File: src/rtl/serial_minuend_restore_if.sv
// ---------------------------------------------------------------------------
// serial_minuend_restore_if
//
// Groups the handshake and data signals of serial_minuend_restore.
//
//   start     master -> slave  begin an operation (honoured in IDLE/DONE)
//   diff_bit  master -> slave  serial difference bit, LSB first
//   sub_bit   master -> slave  serial subtrahend bit, LSB first
//   busy      slave -> master  high while operand bits are being sampled
//   done      slave -> master  one-cycle pulse, result/c_out/ovf just updated
//   result    slave -> master  reconstructed minuend (WIDTH bits)
//   c_out     slave -> master  unsigned carry out of the MSB
//   ovf       slave -> master  signed overflow of diff + sub
// ---------------------------------------------------------------------------
interface serial_minuend_restore_if #(
   parameter int WIDTH = 8
);
   logic             start;
   logic             diff_bit;
   logic             sub_bit;
   logic             busy;
   logic             done;
   logic [WIDTH-1:0] result;
   logic             c_out;
   logic             ovf;

   modport master (
      output start, diff_bit, sub_bit,
      input  busy, done, result, c_out, ovf
   );

   modport slave (
      input  start, diff_bit, sub_bit,
      output busy, done, result, c_out, ovf
   );
endinterface

File: src/rtl/serial_minuend_restore.sv
// ---------------------------------------------------------------------------
// serial_minuend_restore
//
// Bit-serial reconstruction of a minuend from a difference word and the
// subtrahend that produced it: result = diff + sub (mod 2^WIDTH).  Operands
// arrive LSB first, one bit pair per clock, after a start strobe.  A single
// full-add cell with a registered carry does the ripple addition.
//
// Ports:
//   clk  rising-edge clock
//   rst  synchronous, active-high reset (priority over everything)
//   bus  serial_minuend_restore_if.slave (start, diff_bit, sub_bit in;
//        busy, done, result, c_out, ovf out)
//
// Timing: start seen at edge T -> bit i sampled at edge T+1+i, busy high in
// cycles T+1..T+WIDTH, done (with result valid) in cycle T+WIDTH+1.
// ---------------------------------------------------------------------------
module serial_minuend_restore #(
   parameter int WIDTH = 8
) (
   input  logic                     clk,
   input  logic                     rst,
   serial_minuend_restore_if.slave  bus
);

   localparam int CW = (WIDTH > 1) ? $clog2(WIDTH) : 1;
   localparam logic [CW-1:0] LAST_BIT = CW'(WIDTH - 1);

   typedef enum logic [1:0] {
      IDLE,
      SHIFT,
      DONE
   } state_t;

   state_t           state_q,  state_d;
   logic             carry_q,  carry_d;
   logic [CW-1:0]    cnt_q,    cnt_d;
   logic [WIDTH-1:0] shreg_q,  shreg_d;
   logic [WIDTH-1:0] result_q, result_d;
   logic             c_out_q,  c_out_d;
   logic             ovf_q,    ovf_d;
   logic             busy_q,   busy_d;
   logic             done_q,   done_d;

   // Full-add cell on the current bit pair and the registered carry.
   logic sum_bit;
   logic carry_next;

   assign sum_bit    = bus.diff_bit ^ bus.sub_bit ^ carry_q;
   assign carry_next = (bus.diff_bit & bus.sub_bit) |
                       ((bus.diff_bit ^ bus.sub_bit) & carry_q);

   always_comb begin
      // NOTE: every signal gets a default first so no path leaves it
      // unassigned; otherwise synthesis infers a latch.
      state_d  = state_q;
      carry_d  = carry_q;
      cnt_d    = cnt_q;
      shreg_d  = shreg_q;
      result_d = result_q;
      c_out_d  = c_out_q;
      ovf_d    = ovf_q;

      unique case (state_q)
         IDLE, DONE: begin
            if (bus.start) begin
               state_d = SHIFT;
               carry_d = 1'b0;
               cnt_d   = '0;
            end else begin
               state_d = IDLE;
            end
         end
         SHIFT: begin
            // start is deliberately not looked at here: no restart mid-word.
            // Right shift with the new sum bit entering at the MSB, so the
            // first bit sampled ends up in bit 0 after WIDTH shifts.
            shreg_d = {sum_bit, shreg_q[WIDTH-1:1]};
            carry_d = carry_next;
            cnt_d   = cnt_q + CW'(1);
            if (cnt_q == LAST_BIT) begin
               // This cycle carries the MSB pair: sign-based overflow is
               // formed from the live operand bits and the MSB sum.
               state_d  = DONE;
               result_d = shreg_d;
               c_out_d  = carry_next;
               ovf_d    = (bus.diff_bit == bus.sub_bit) &&
                          (sum_bit != bus.diff_bit);
            end
         end
         default: state_d = IDLE;
      endcase

      // Outputs are registered, decoded from the next state.
      busy_d = (state_d == SHIFT);
      done_d = (state_d == DONE);
   end

   // NOTE: sequential state uses non-blocking assignments so every flop
   // samples pre-edge values regardless of statement order.
   always_ff @(posedge clk) begin
      if (rst) begin
         state_q  <= IDLE;
         carry_q  <= 1'b0;
         cnt_q    <= '0;
         shreg_q  <= '0;
         result_q <= '0;
         c_out_q  <= 1'b0;
         ovf_q    <= 1'b0;
         busy_q   <= 1'b0;
         done_q   <= 1'b0;
      end else begin
         state_q  <= state_d;
         carry_q  <= carry_d;
         cnt_q    <= cnt_d;
         shreg_q  <= shreg_d;
         result_q <= result_d;
         c_out_q  <= c_out_d;
         ovf_q    <= ovf_d;
         busy_q   <= busy_d;
         done_q   <= done_d;
      end
   end

   assign bus.busy   = busy_q;
   assign bus.done   = done_q;
   assign bus.result = result_q;
   assign bus.c_out  = c_out_q;
   assign bus.ovf    = ovf_q;

endmodule
File: src/flat_wrapper.sv
// flat-port wrapper written by rule: the top's interface ports become plain ports
module serial_minuend_restore_flat 
#(
   parameter int WIDTH = 8
)
  (clk, rst, bus_start, bus_diff_bit, bus_sub_bit, bus_busy, bus_done, bus_result, bus_c_out, bus_ovf);
  serial_minuend_restore_if #(.WIDTH(WIDTH)) bus_i ();
  input  logic clk;
  input  logic rst;
  input wire logic [$bits(bus_i.start)-1:0] bus_start;
  input wire logic [$bits(bus_i.diff_bit)-1:0] bus_diff_bit;
  input wire logic [$bits(bus_i.sub_bit)-1:0] bus_sub_bit;
  output wire logic [$bits(bus_i.busy)-1:0] bus_busy;
  output wire logic [$bits(bus_i.done)-1:0] bus_done;
  output wire logic [$bits(bus_i.result)-1:0] bus_result;
  output wire logic [$bits(bus_i.c_out)-1:0] bus_c_out;
  output wire logic [$bits(bus_i.ovf)-1:0] bus_ovf;
  assign bus_i.start = bus_start;
  assign bus_i.diff_bit = bus_diff_bit;
  assign bus_i.sub_bit = bus_sub_bit;
  assign bus_busy = bus_i.busy;
  assign bus_done = bus_i.done;
  assign bus_result = bus_i.result;
  assign bus_c_out = bus_i.c_out;
  assign bus_ovf = bus_i.ovf;
  serial_minuend_restore #(.WIDTH(WIDTH)) u_core (.clk(clk), .rst(rst), .bus(bus_i));
endmodule
File: config.mk
export PLATFORM = asap7
export DESIGN_NAME = serial_minuend_restore_flat
export DESIGN_NICKNAME = d
export VERILOG_FILES = /design/src/rtl/serial_minuend_restore_if.sv /design/src/rtl/serial_minuend_restore.sv /design/src/flat_wrapper.sv
export SDC_FILE = /design/constraint.sdc
export NUM_CORES = 1
export LEC_CHECK = 0
export BUFFER_PORTS_ARGS = -buffer_cell BUFx2_ASAP7_75t_R
export CAP_MARGIN = 20
export CORE_ASPECT_RATIO = 0.8
export CORE_MARGIN = 1.5
export CORE_UTILIZATION = 34
export CORNER = TC
export CTS_BUF_LIST = BUFx4_ASAP7_75t_R
export DETAILED_ROUTE_END_ITERATION = 12
export PLACE_DENSITY = 0.63
export REMOVE_ABC_BUFFERS = 1
export SLEW_MARGIN = 20
export SYNTH_ARGS = -nofsm -noshare
export SYNTH_HDL_FRONTEND = slang
export SYNTH_SLANG_ARGS = --single-unit
File: constraint.sdc
# times in ps, capacitances in fF
create_clock -name clk -period 491 [get_ports clk]
set_input_delay 24.55 -clock clk [delete_from_list [all_inputs] [get_ports clk]]
set_output_delay 24.55 -clock clk [all_outputs]
set_load 1 [all_outputs]
File: asap7_excerpts/config.mk
# Excerpt of asap7/config.mk
# A value set with ?= is a default, which the design's own settings replace.
export DONT_USE_CELLS          = *x1p*_ASAP7* *xp*_ASAP7*
export DONT_USE_CELLS          += SDF* ICG*
export MIN_ROUTING_LAYER       ?= M2
export MIN_CLK_ROUTING_LAYER   ?= M4
export MAX_ROUTING_LAYER       ?= M7
File: asap7_excerpts/tech.lef
# Excerpt of asap7/lef/asap7_tech_1x_201209.lef
LAYER M2
  TYPE ROUTING ;
  DIRECTION HORIZONTAL ;
  WIDTH 0.018 ;
  PITCH 0.045 0.036 ;
END M2
LAYER M3
  TYPE ROUTING ;
  DIRECTION VERTICAL ;
  PITCH 0.036 ;
  WIDTH 0.018 ;
END M3
LAYER M4
  TYPE ROUTING ;
  DIRECTION HORIZONTAL ;
  PITCH 0.048 ;
  WIDTH 0.024 ;
END M4
LAYER M5
  TYPE ROUTING ;
  DIRECTION VERTICAL ;
  PITCH 0.048 ;
  WIDTH 0.024 ;
END M5
LAYER M6
  TYPE ROUTING ;
  DIRECTION HORIZONTAL ;
  PITCH 0.064 ;
  WIDTH 0.032 ;
END M6
LAYER M7
  TYPE ROUTING ;
  DIRECTION VERTICAL ;
  PITCH 0.064 ;
  WIDTH 0.032 ;
  TYPE ROUTING ;
  DIRECTION VERTICAL ;
END M7
# Excerpt of asap7/lef/asap7sc7p5t_28_R_1x_220121a.lef
SITE asap7sc7p5t
  CLASS CORE ;
  SIZE 0.054 BY 0.270 ;
END asap7sc7p5t
File: asap7_excerpts/setRC.tcl
# Excerpt of asap7/setRC.tcl
# Resistance in kohm and capacitance in fF, per um of wire. Final timing uses extracted values instead.
set_layer_rc -layer M2 -resistance 4.62311E-02 -capacitance 1.84542E-01
set_layer_rc -layer M3 -resistance 3.63251E-02 -capacitance 1.53955E-01
set_layer_rc -layer M4 -resistance 2.03083E-02 -capacitance 1.89434E-01
set_layer_rc -layer M5 -resistance 1.93005E-02 -capacitance 1.71593E-01
set_layer_rc -layer M6 -resistance 1.18619E-02 -capacitance 1.76146E-01
set_layer_rc -layer M7 -resistance 1.25311E-02 -capacitance 1.47030E-01
set_wire_rc -signal -resistance 3.23151E-02 -capacitance 1.73323E-01
set_wire_rc -clock -resistance 5.13971E-02 -capacitance 1.44549E-01
File: asap7_excerpts/cells.lib
/* An excerpt, not the whole library; the values are those that the flow read. It holds, for a
   selection of cell families, the type with the most instances after synthesis. Some cells of the
   worst setup path after layout are included. Some of that path's arcs have their delay table, with
   only the index points near the path's slews and loads. Of an arc's conditions, only those that
   set its delay on the path are kept. Units and nominal conditions, the same in each file, are
   given once. Other cells, attributes and tables are omitted. */
/* asap7/lib/NLDM/asap7sc7p5t_AO_RVT_TT_nldm_211120.lib.gz */
library (asap7sc7p5t_AO_RVT_TT_nldm_211120) {
  delay_model : table_lookup;
  capacitive_load_unit (1,ff);
  leakage_power_unit : "1pW";
  time_unit : "1ps";
  voltage_unit : "1V";
  nom_temperature : 25;
  nom_voltage : 0.7;
  operating_conditions (PVT_0P7V_25C) {
    process : 1;
    temperature : 25;
    voltage : 0.7;
  }
  lu_table_template (delay_template_7x7_x1) {
    variable_1 : input_net_transition;
    variable_2 : total_output_net_capacitance;
  }
  cell (AO21x1_ASAP7_75t_R) {
    area : 0.08748;
    pin (Y) {
      direction : output;
      function : "(A1 * A2) + (B)";
      timing () {
        related_pin : "B";
        timing_sense : positive_unate;
        timing_type : combinational;
        when : "(!A1 * A2)";
        cell_fall (delay_template_7x7_x1) {
          index_1 ("80, 160");
          index_2 ("0.72, 1.44");
          values ( \
            "35.149, 38.4277", \
            "44.1108, 47.6239" \
          );
        }
      }
    }
    pin (A1) {
      direction : input;
      capacitance : 0.556025;
      rise_capacitance : 0.556025;
      fall_capacitance : 0.547479;
    }
    pin (A2) {
      direction : input;
      capacitance : 0.57002;
      rise_capacitance : 0.57002;
      fall_capacitance : 0.56961;
    }
    pin (B) {
      direction : input;
      capacitance : 0.570737;
      rise_capacitance : 0.56451;
      fall_capacitance : 0.570737;
    }
  }
}
/* asap7/lib/NLDM/asap7sc7p5t_INVBUF_RVT_TT_nldm_220122.lib.gz */
library (asap7sc7p5t_INVBUF_RVT_TT_nldm_211120) {
  cell (INVx1_ASAP7_75t_R) {
    area : 0.04374;
    leakage_power () {
      value : 51.1588;
    }
    pin (Y) {
      direction : output;
      function : "!A";
    }
    pin (A) {
      direction : input;
      capacitance : 0.619928;
      rise_capacitance : 0.619928;
      fall_capacitance : 0.619647;
    }
  }
}
/* asap7/lib/NLDM/asap7sc7p5t_OA_RVT_TT_nldm_211120.lib.gz */
library (asap7sc7p5t_OA_RVT_TT_nldm_211120) {
  lu_table_template (delay_template_7x7_x1) {
    variable_1 : input_net_transition;
    variable_2 : total_output_net_capacitance;
  }
  cell (OAI21x1_ASAP7_75t_R) {
    area : 0.11664;
    pin (Y) {
      direction : output;
      function : "(!A1 * !A2) + (!B)";
      timing () {
        related_pin : "B";
        timing_sense : negative_unate;
        timing_type : combinational;
        when : "(!A1 * A2)";
        cell_rise (delay_template_7x7_x1) {
          index_1 ("10, 20");
          index_2 ("0.72, 1.44");
          values ( \
            "7.60253, 9.22537", \
            "10.0604, 12.2765" \
          );
        }
      }
    }
    pin (A1) {
      direction : input;
      capacitance : 1.1124;
      rise_capacitance : 1.1124;
      fall_capacitance : 1.09705;
    }
    pin (A2) {
      direction : input;
      capacitance : 0.952497;
      rise_capacitance : 0.952497;
      fall_capacitance : 0.952422;
    }
    pin (B) {
      direction : input;
      capacitance : 1.25069;
      rise_capacitance : 1.24855;
      fall_capacitance : 1.25069;
    }
  }
  cell (OAI22x1_ASAP7_75t_R) {
    area : 0.1458;
    leakage_power () {
      value : 175.944;
    }
    pin (Y) {
      direction : output;
      function : "(!A1 * !A2) + (!B1 * !B2)";
    }
    pin (A1) {
      direction : input;
      capacitance : 1.07027;
      rise_capacitance : 1.05422;
      fall_capacitance : 1.07027;
    }
    pin (A2) {
      direction : input;
      capacitance : 1.2082;
      rise_capacitance : 1.2082;
      fall_capacitance : 1.20629;
    }
    pin (B1) {
      direction : input;
      capacitance : 0.978748;
      rise_capacitance : 0.977069;
      fall_capacitance : 0.978748;
    }
    pin (B2) {
      direction : input;
      capacitance : 1.12179;
      rise_capacitance : 1.12179;
      fall_capacitance : 1.1063;
    }
  }
}
/* asap7/lib/NLDM/asap7sc7p5t_SEQ_RVT_TT_nldm_220123.lib */
library (asap7sc7p5t_SEQ_RVT_TT_nldm_220123) {
  lu_table_template (delay_template_7x7) {
    variable_1 : input_net_transition;
    variable_2 : total_output_net_capacitance;
  }
  cell (DFFHQNx1_ASAP7_75t_R) {
    area : 0.2916;
    leakage_power () {
      value : 229.737;
    }
    pin (QN) {
      direction : output;
      function : "IQN";
      timing () {
        related_pin : "CLK";
        timing_sense : non_unate;
        timing_type : rising_edge;
        cell_fall (delay_template_7x7) {
          index_1 ("20, 40");
          index_2 ("2.88, 5.76");
          values ( \
            "63.9543, 76.3841", \
            "69.5821, 82.014" \
          );
        }
      }
    }
    pin (CLK) {
      direction : input;
      capacitance : 0.474736;
      rise_capacitance : 0.474467;
      fall_capacitance : 0.474736;
    }
    pin (D) {
      direction : input;
      capacitance : 0.558822;
      rise_capacitance : 0.558822;
      fall_capacitance : 0.555706;
    }
    ff (IQN,IQNN) {
      clocked_on : "CLK";
      next_state : "!D";
    }
  }
}
/* asap7/lib/NLDM/asap7sc7p5t_SIMPLE_RVT_TT_nldm_211120.lib.gz */
library (asap7sc7p5t_SIMPLE_RVT_TT_nldm_211120) {
  lu_table_template (delay_template_7x7_x1) {
    variable_1 : input_net_transition;
    variable_2 : total_output_net_capacitance;
  }
  cell (OR3x1_ASAP7_75t_R) {
    area : 0.08748;
    pin (Y) {
      direction : output;
      function : "(A) + (B) + (C)";
      timing () {
        related_pin : "B";
        timing_sense : positive_unate;
        timing_type : combinational;
        cell_fall (delay_template_7x7_x1) {
          index_1 ("40, 80");
          index_2 ("0.72, 1.44");
          values ( \
            "35.4464, 39.0772", \
            "42.1911, 46.0072" \
          );
        }
      }
    }
    pin (A) {
      direction : input;
      capacitance : 0.591509;
      rise_capacitance : 0.591509;
      fall_capacitance : 0.589412;
    }
    pin (B) {
      direction : input;
      capacitance : 0.553062;
      rise_capacitance : 0.541743;
      fall_capacitance : 0.553062;
    }
    pin (C) {
      direction : input;
      capacitance : 0.553348;
      rise_capacitance : 0.540973;
      fall_capacitance : 0.553348;
    }
  }
  cell (OR4x1_ASAP7_75t_R) {
    area : 0.10206;
    pin (Y) {
      direction : output;
      function : "(A) + (B) + (C) + (D)";
      timing () {
        related_pin : "D";
        timing_sense : positive_unate;
        timing_type : combinational;
        cell_fall (delay_template_7x7_x1) {
          index_1 ("5, 10, 20");
          index_2 ("11.52, 23.04, 46.08");
          values ( \
            "78.1093, 115.792, 190.54", \
            "79.099, 116.809, 191.546", \
            "80.98, 118.685, 193.412" \
          );
        }
      }
    }
    pin (A) {
      direction : input;
      capacitance : 0.596175;
      rise_capacitance : 0.596175;
      fall_capacitance : 0.592498;
    }
    pin (B) {
      direction : input;
      capacitance : 0.551855;
      rise_capacitance : 0.541074;
      fall_capacitance : 0.551855;
    }
    pin (C) {
      direction : input;
      capacitance : 0.547777;
      rise_capacitance : 0.537029;
      fall_capacitance : 0.547777;
    }
    pin (D) {
      direction : input;
      capacitance : 0.567232;
      rise_capacitance : 0.554792;
      fall_capacitance : 0.567232;
    }
  }
}
---- Use of the excerpt's cells after synthesis ----
cells by type
  cell                           number  total area (sq um)
  DFFHQNx1                       23      6.707
  INVx1                          21      0.919
  OAI22x1                        9       1.312
  AO21x1                         6       0.525
  OR3x1                          6       0.525
  OAI21x1                        2       0.233
  OR4x1                          2       0.204
  types not in the excerpt (15)  34      3.995
  all cells                      103     14.420

---- Cell delays on the worst setup path of the routed design ----
Loads are pin plus wire capacitance. Wire resistance can move a delay away from a plain table lookup.
start of the path
  path kind ............................... register -> register
  launch clock arrival .................... 52.6 ps
arcs
  cell      arc        edge in and out  wire delay to the input (ps)  input transition (ps)  load (fF)  arc delay (ps)
  DFFHQNx1  CLK -> QN  rise -> fall     0.0                           23.7                   5.45       75.9
  OR3x1     B -> Y     fall -> fall     0.4                           53.0                   0.62       37.1
  OR4x1     D -> Y     fall -> fall     0.0                           11.9                   14.06      86.3
  AO21x1    B -> Y     fall -> fall     2.9                           109.3                  1.33       41.2
  OAI21x1   B -> Y     fall -> rise     0.1                           16.0                   0.64       8.8
end of the path
  data arrival time ....................... 305.5 ps
  data required time ...................... 530.5 ps
  slack ................................... 225.0 ps

==> flow_metrics.env <==
export IMPL_drc_errors=0
export IMPL_r2r_setup_slack_ps=225
export IMPL_drtIter0Drc=31
export IMPL_reg2reg_depth=4
export IMPL_skew_ps=2.34
export IMPL_cp_arrival_ps=305
export IMPL_syn_area_um2=14.4
export IMPL_grt_overflow=0
export IMPL_synth_simple_area_share_pct=12.5
export IMPL_antennaDiodeCount=0
export IMPL_synth_cells=103
export IMPL_final_max_slew_viol_count=0
export IMPL_required_ps=531
export IMPL_synth_xor_area_share_pct=1.11
export IMPL_maxCapViolCount=0
export IMPL_power_leakage_nw=13.7
export IMPL_ios=17
export IMPL_setup_viol=0
export IMPL_vias=882
export IMPL_fin_crit_sh_pct=54.2
export IMPL_cp_slowest_cell="OR4x1"
export IMPL_rows=21
export IMPL_fin_util_pct=40.5
export IMPL_die_h_um=8.83
export IMPL_crit_path_end_kind="register"
export IMPL_postCtsSetupRepairBufs=0
export IMPL_hpwl_um=167
export IMPL_fmax_ghz=3.76
export IMPL_power_density_nw_per_um2=6200
export IMPL_synth_compound_area_share_pct=25.5
export IMPL_start_kind="register"
export IMPL_hold_end="u_core.carry_q"
export IMPL_synth_seq_area_share_pct=46.5
export IMPL_dp_cells=155
export IMPL_viasPerCell=5.48
export IMPL_io_buffers=16
export IMPL_finalSetupTns_ps=0
export IMPL_numCtsBuffers=3
export IMPL_hold_start="rst"
export IMPL_clock_sinks=23
export IMPL_r2r_end="u_core.bus.ovf"
export IMPL_clk_path_buf_depth=2
export IMPL_synth_comb_area_leader="compound AO/OA/AOI/OAI gates"
export IMPL_grt_usage_pct=3.17
export IMPL_fp_coreArea_um2=41.0
export IMPL_grt_max_degree=14
export IMPL_fillCellCount=201
export IMPL_grt_pass1_vias=810
export IMPL_drive_above_1_share_pct=31.1
export IMPL_multiInputGateArea_um2=5.85
export IMPL_reg2reg_from="u_core.cnt_q[0]"
export IMPL_cts_tree="built"
export IMPL_post_synth_cell_area_avg_um2=0.140
export IMPL_hold_path_class="in2reg"
export IMPL_cts_root_buf="BUFx4"
export IMPL_cp_max_fo=11
export IMPL_synth_cell_types=22
export IMPL_critical_path_cell_chain="OR3x1 > OR4x1 > AO21x1 > OAI21x1"
export IMPL_setup_slack_ps=225
export IMPL_hold_viol=0
export IMPL_gp_congestion=0.474
export IMPL_max_slew_margin_pct=58.2
export IMPL_rsz0062_at_grt="false"
export IMPL_ys_ff_latch=23
export IMPL_critPathMaxStageDelay_ps=86
export IMPL_first_pass_iters=2
export IMPL_layout_nets=126
export IMPL_wire_per_inst_um=1.36
export IMPL_die_x_um=10.3
export IMPL_worstHoldPathCells=3
export IMPL_start_util_pct=35.1
export IMPL_fin_cells=161
export IMPL_wl_um=219
export IMPL_clk_pin_slew_ps=24
export IMPL_seq_area_um2=6.71
export IMPL_htreeDepth=1
export IMPL_period_minus_slack_ps=266
export IMPL_synth_fa_ha_area_share_pct=1.42
export IMPL_p_total_mw=0.103
export IMPL_dp_slack_ps=229
export IMPL_peakVddDrop_v=0.00139
export IMPL_area_delta_synth_final_pct=15.2
export IMPL_die_area_um2=90.7
export IMPL_worst_slew_pin_slew_ps=134
export IMPL_critPathKind="reg2reg"
export IMPL_yosys_warnings=1
export IMPL_status="finished clean"
export IMPL_grt_pass1_wl_um=362
export IMPL_clk_latency_ps=53
export IMPL_ant_nets=0
## where the power goes
group / internal (mW) / total, mW / switching [mW]
Combinational: 0.00562 / 0.0118 / 0.00614
Clock: 0.0147 / 0.0309 / 0.0162
Sequential: 0.0579 / 0.0602 / 0.00237
## cell usage after synthesis
| cell type | number | share of area [%] |
|---|---|---|
| OR4x1 | 2 | 1.4 |
| AOI21x1 | 3 | 2.4 |
| FAx1 | 1 | 1.4 |
| AND3x1 | 1 | 0.61 |
| NOR2x1 | 1 | 0.61 |
| NAND2x1 | 5 | 3.0 |
| BUFx6f | 4 | 4.0 |
| OAI22x1 | 9 | 9.1 |
| OA21x2 | 2 | 1.4 |
| INVx4 | 1 | 0.61 |
| INVx1 | 21 | 6.4 |
| OR3x1 | 6 | 3.6 |
| DFFHQNx1 | 23 | 47 |
| BUFx3 | 2 | 1.2 |
| NOR3x1 | 1 | 1.1 |
| NAND2x2 | 1 | 1.0 |
| OA211x2 | 9 | 7.3 |
| NAND3x1 | 1 | 1.1 |
| AO21x1 | 6 | 3.6 |
| XOR2x2 | 1 | 1.1 |
| OAI21x1 | 2 | 1.6 |
| INVx5 | 1 | 0.71 |
## through the flow
step,instance area (um^2),hold slack [ps]
after floorplan,13.7,19.3
after global placement,16.1,46.4
after detailed placement,16.1,47.4
after CTS,16.6,3.06
after global routing,16.6,2.70
final,16.6,2.62
## metal layers
layer,GRT usage [%],up-vias,wire (um)
M1,-,371,-
M2,7.15,457,99
M3,5.37,43,90
M4,1.35,11,16
M5,1.82,0,13
M6,0,0,0
M7,0,-,0
## state kept, by name, summed over array words and instances (netlist names)
register and flops:
u_core.bus.c_out 1, u_core.bus.ovf 1, u_core.bus.result 8, u_core.carry_q 1
u_core.cnt_q 3, u_core.shreg_q 7, u_core.state_q 2
## repair_timing
| item | 4_1_cts | 5_1_grt |
|---|---|---|
| hold buffers | 2 | 0 |
| resized for setup | 0 | 0 |
| endpoints found under the hold margin | 3 | 0 |
## cell families after synthesis
kind of cell / count (synthesis)
compound gates: 31
xor+xnor: 1
fa+ha+maj: 1
buf+inv: 29
flops: 23
simple gates: 18
## critical path, delay by kind of cell, from the launching register on
family          cells  cell delay (ps)
compound gates      2               50
flops               1               76
simple gates        2              123
## how the worst max path moves through the flow
stage / end / cells after the start / start
floorplan: u_core.bus.ovf / 4 / u_core.cnt_q[0]
global placement: u_core.bus.ovf / 4 / u_core.cnt_q[0]
detailed placement: u_core.bus.ovf / 4 / u_core.cnt_q[0]
CTS: u_core.bus.ovf / 4 / u_core.cnt_q[0]
global route: u_core.bus.ovf / 4 / u_core.cnt_q[0]
finish: u_core.bus.ovf / 4 / u_core.cnt_q[0]
## cells in the final DEF (no fill, tap or decap), types with 2 or more instances in the layout
cell	instances
OAI22x1	9
NAND2x1	5
INVx1	21
OA211x2	9
DFFHQNx1	23
AO21x1	6
OAI21x1	2
AOI21x1	3
OR4x1	2
OA21x2	2
BUFx2	18
OR3x1	6
BUFx4	4
## cell type report
| class | count | area share (%) |
|---|---|---|
| Sequential cell | 23 | 40.4 |
| Multi-Input combinational cell | 51 | 35.2 |
| Timing Repair Buffer | 18 | 7.90 |
| Tap cell | 42 | 7.37 |
| Inverter | 23 | 6.67 |
| Clock buffer | 4 | 2.46 |
Note: power is estimated with default switching activity, not from simulation.
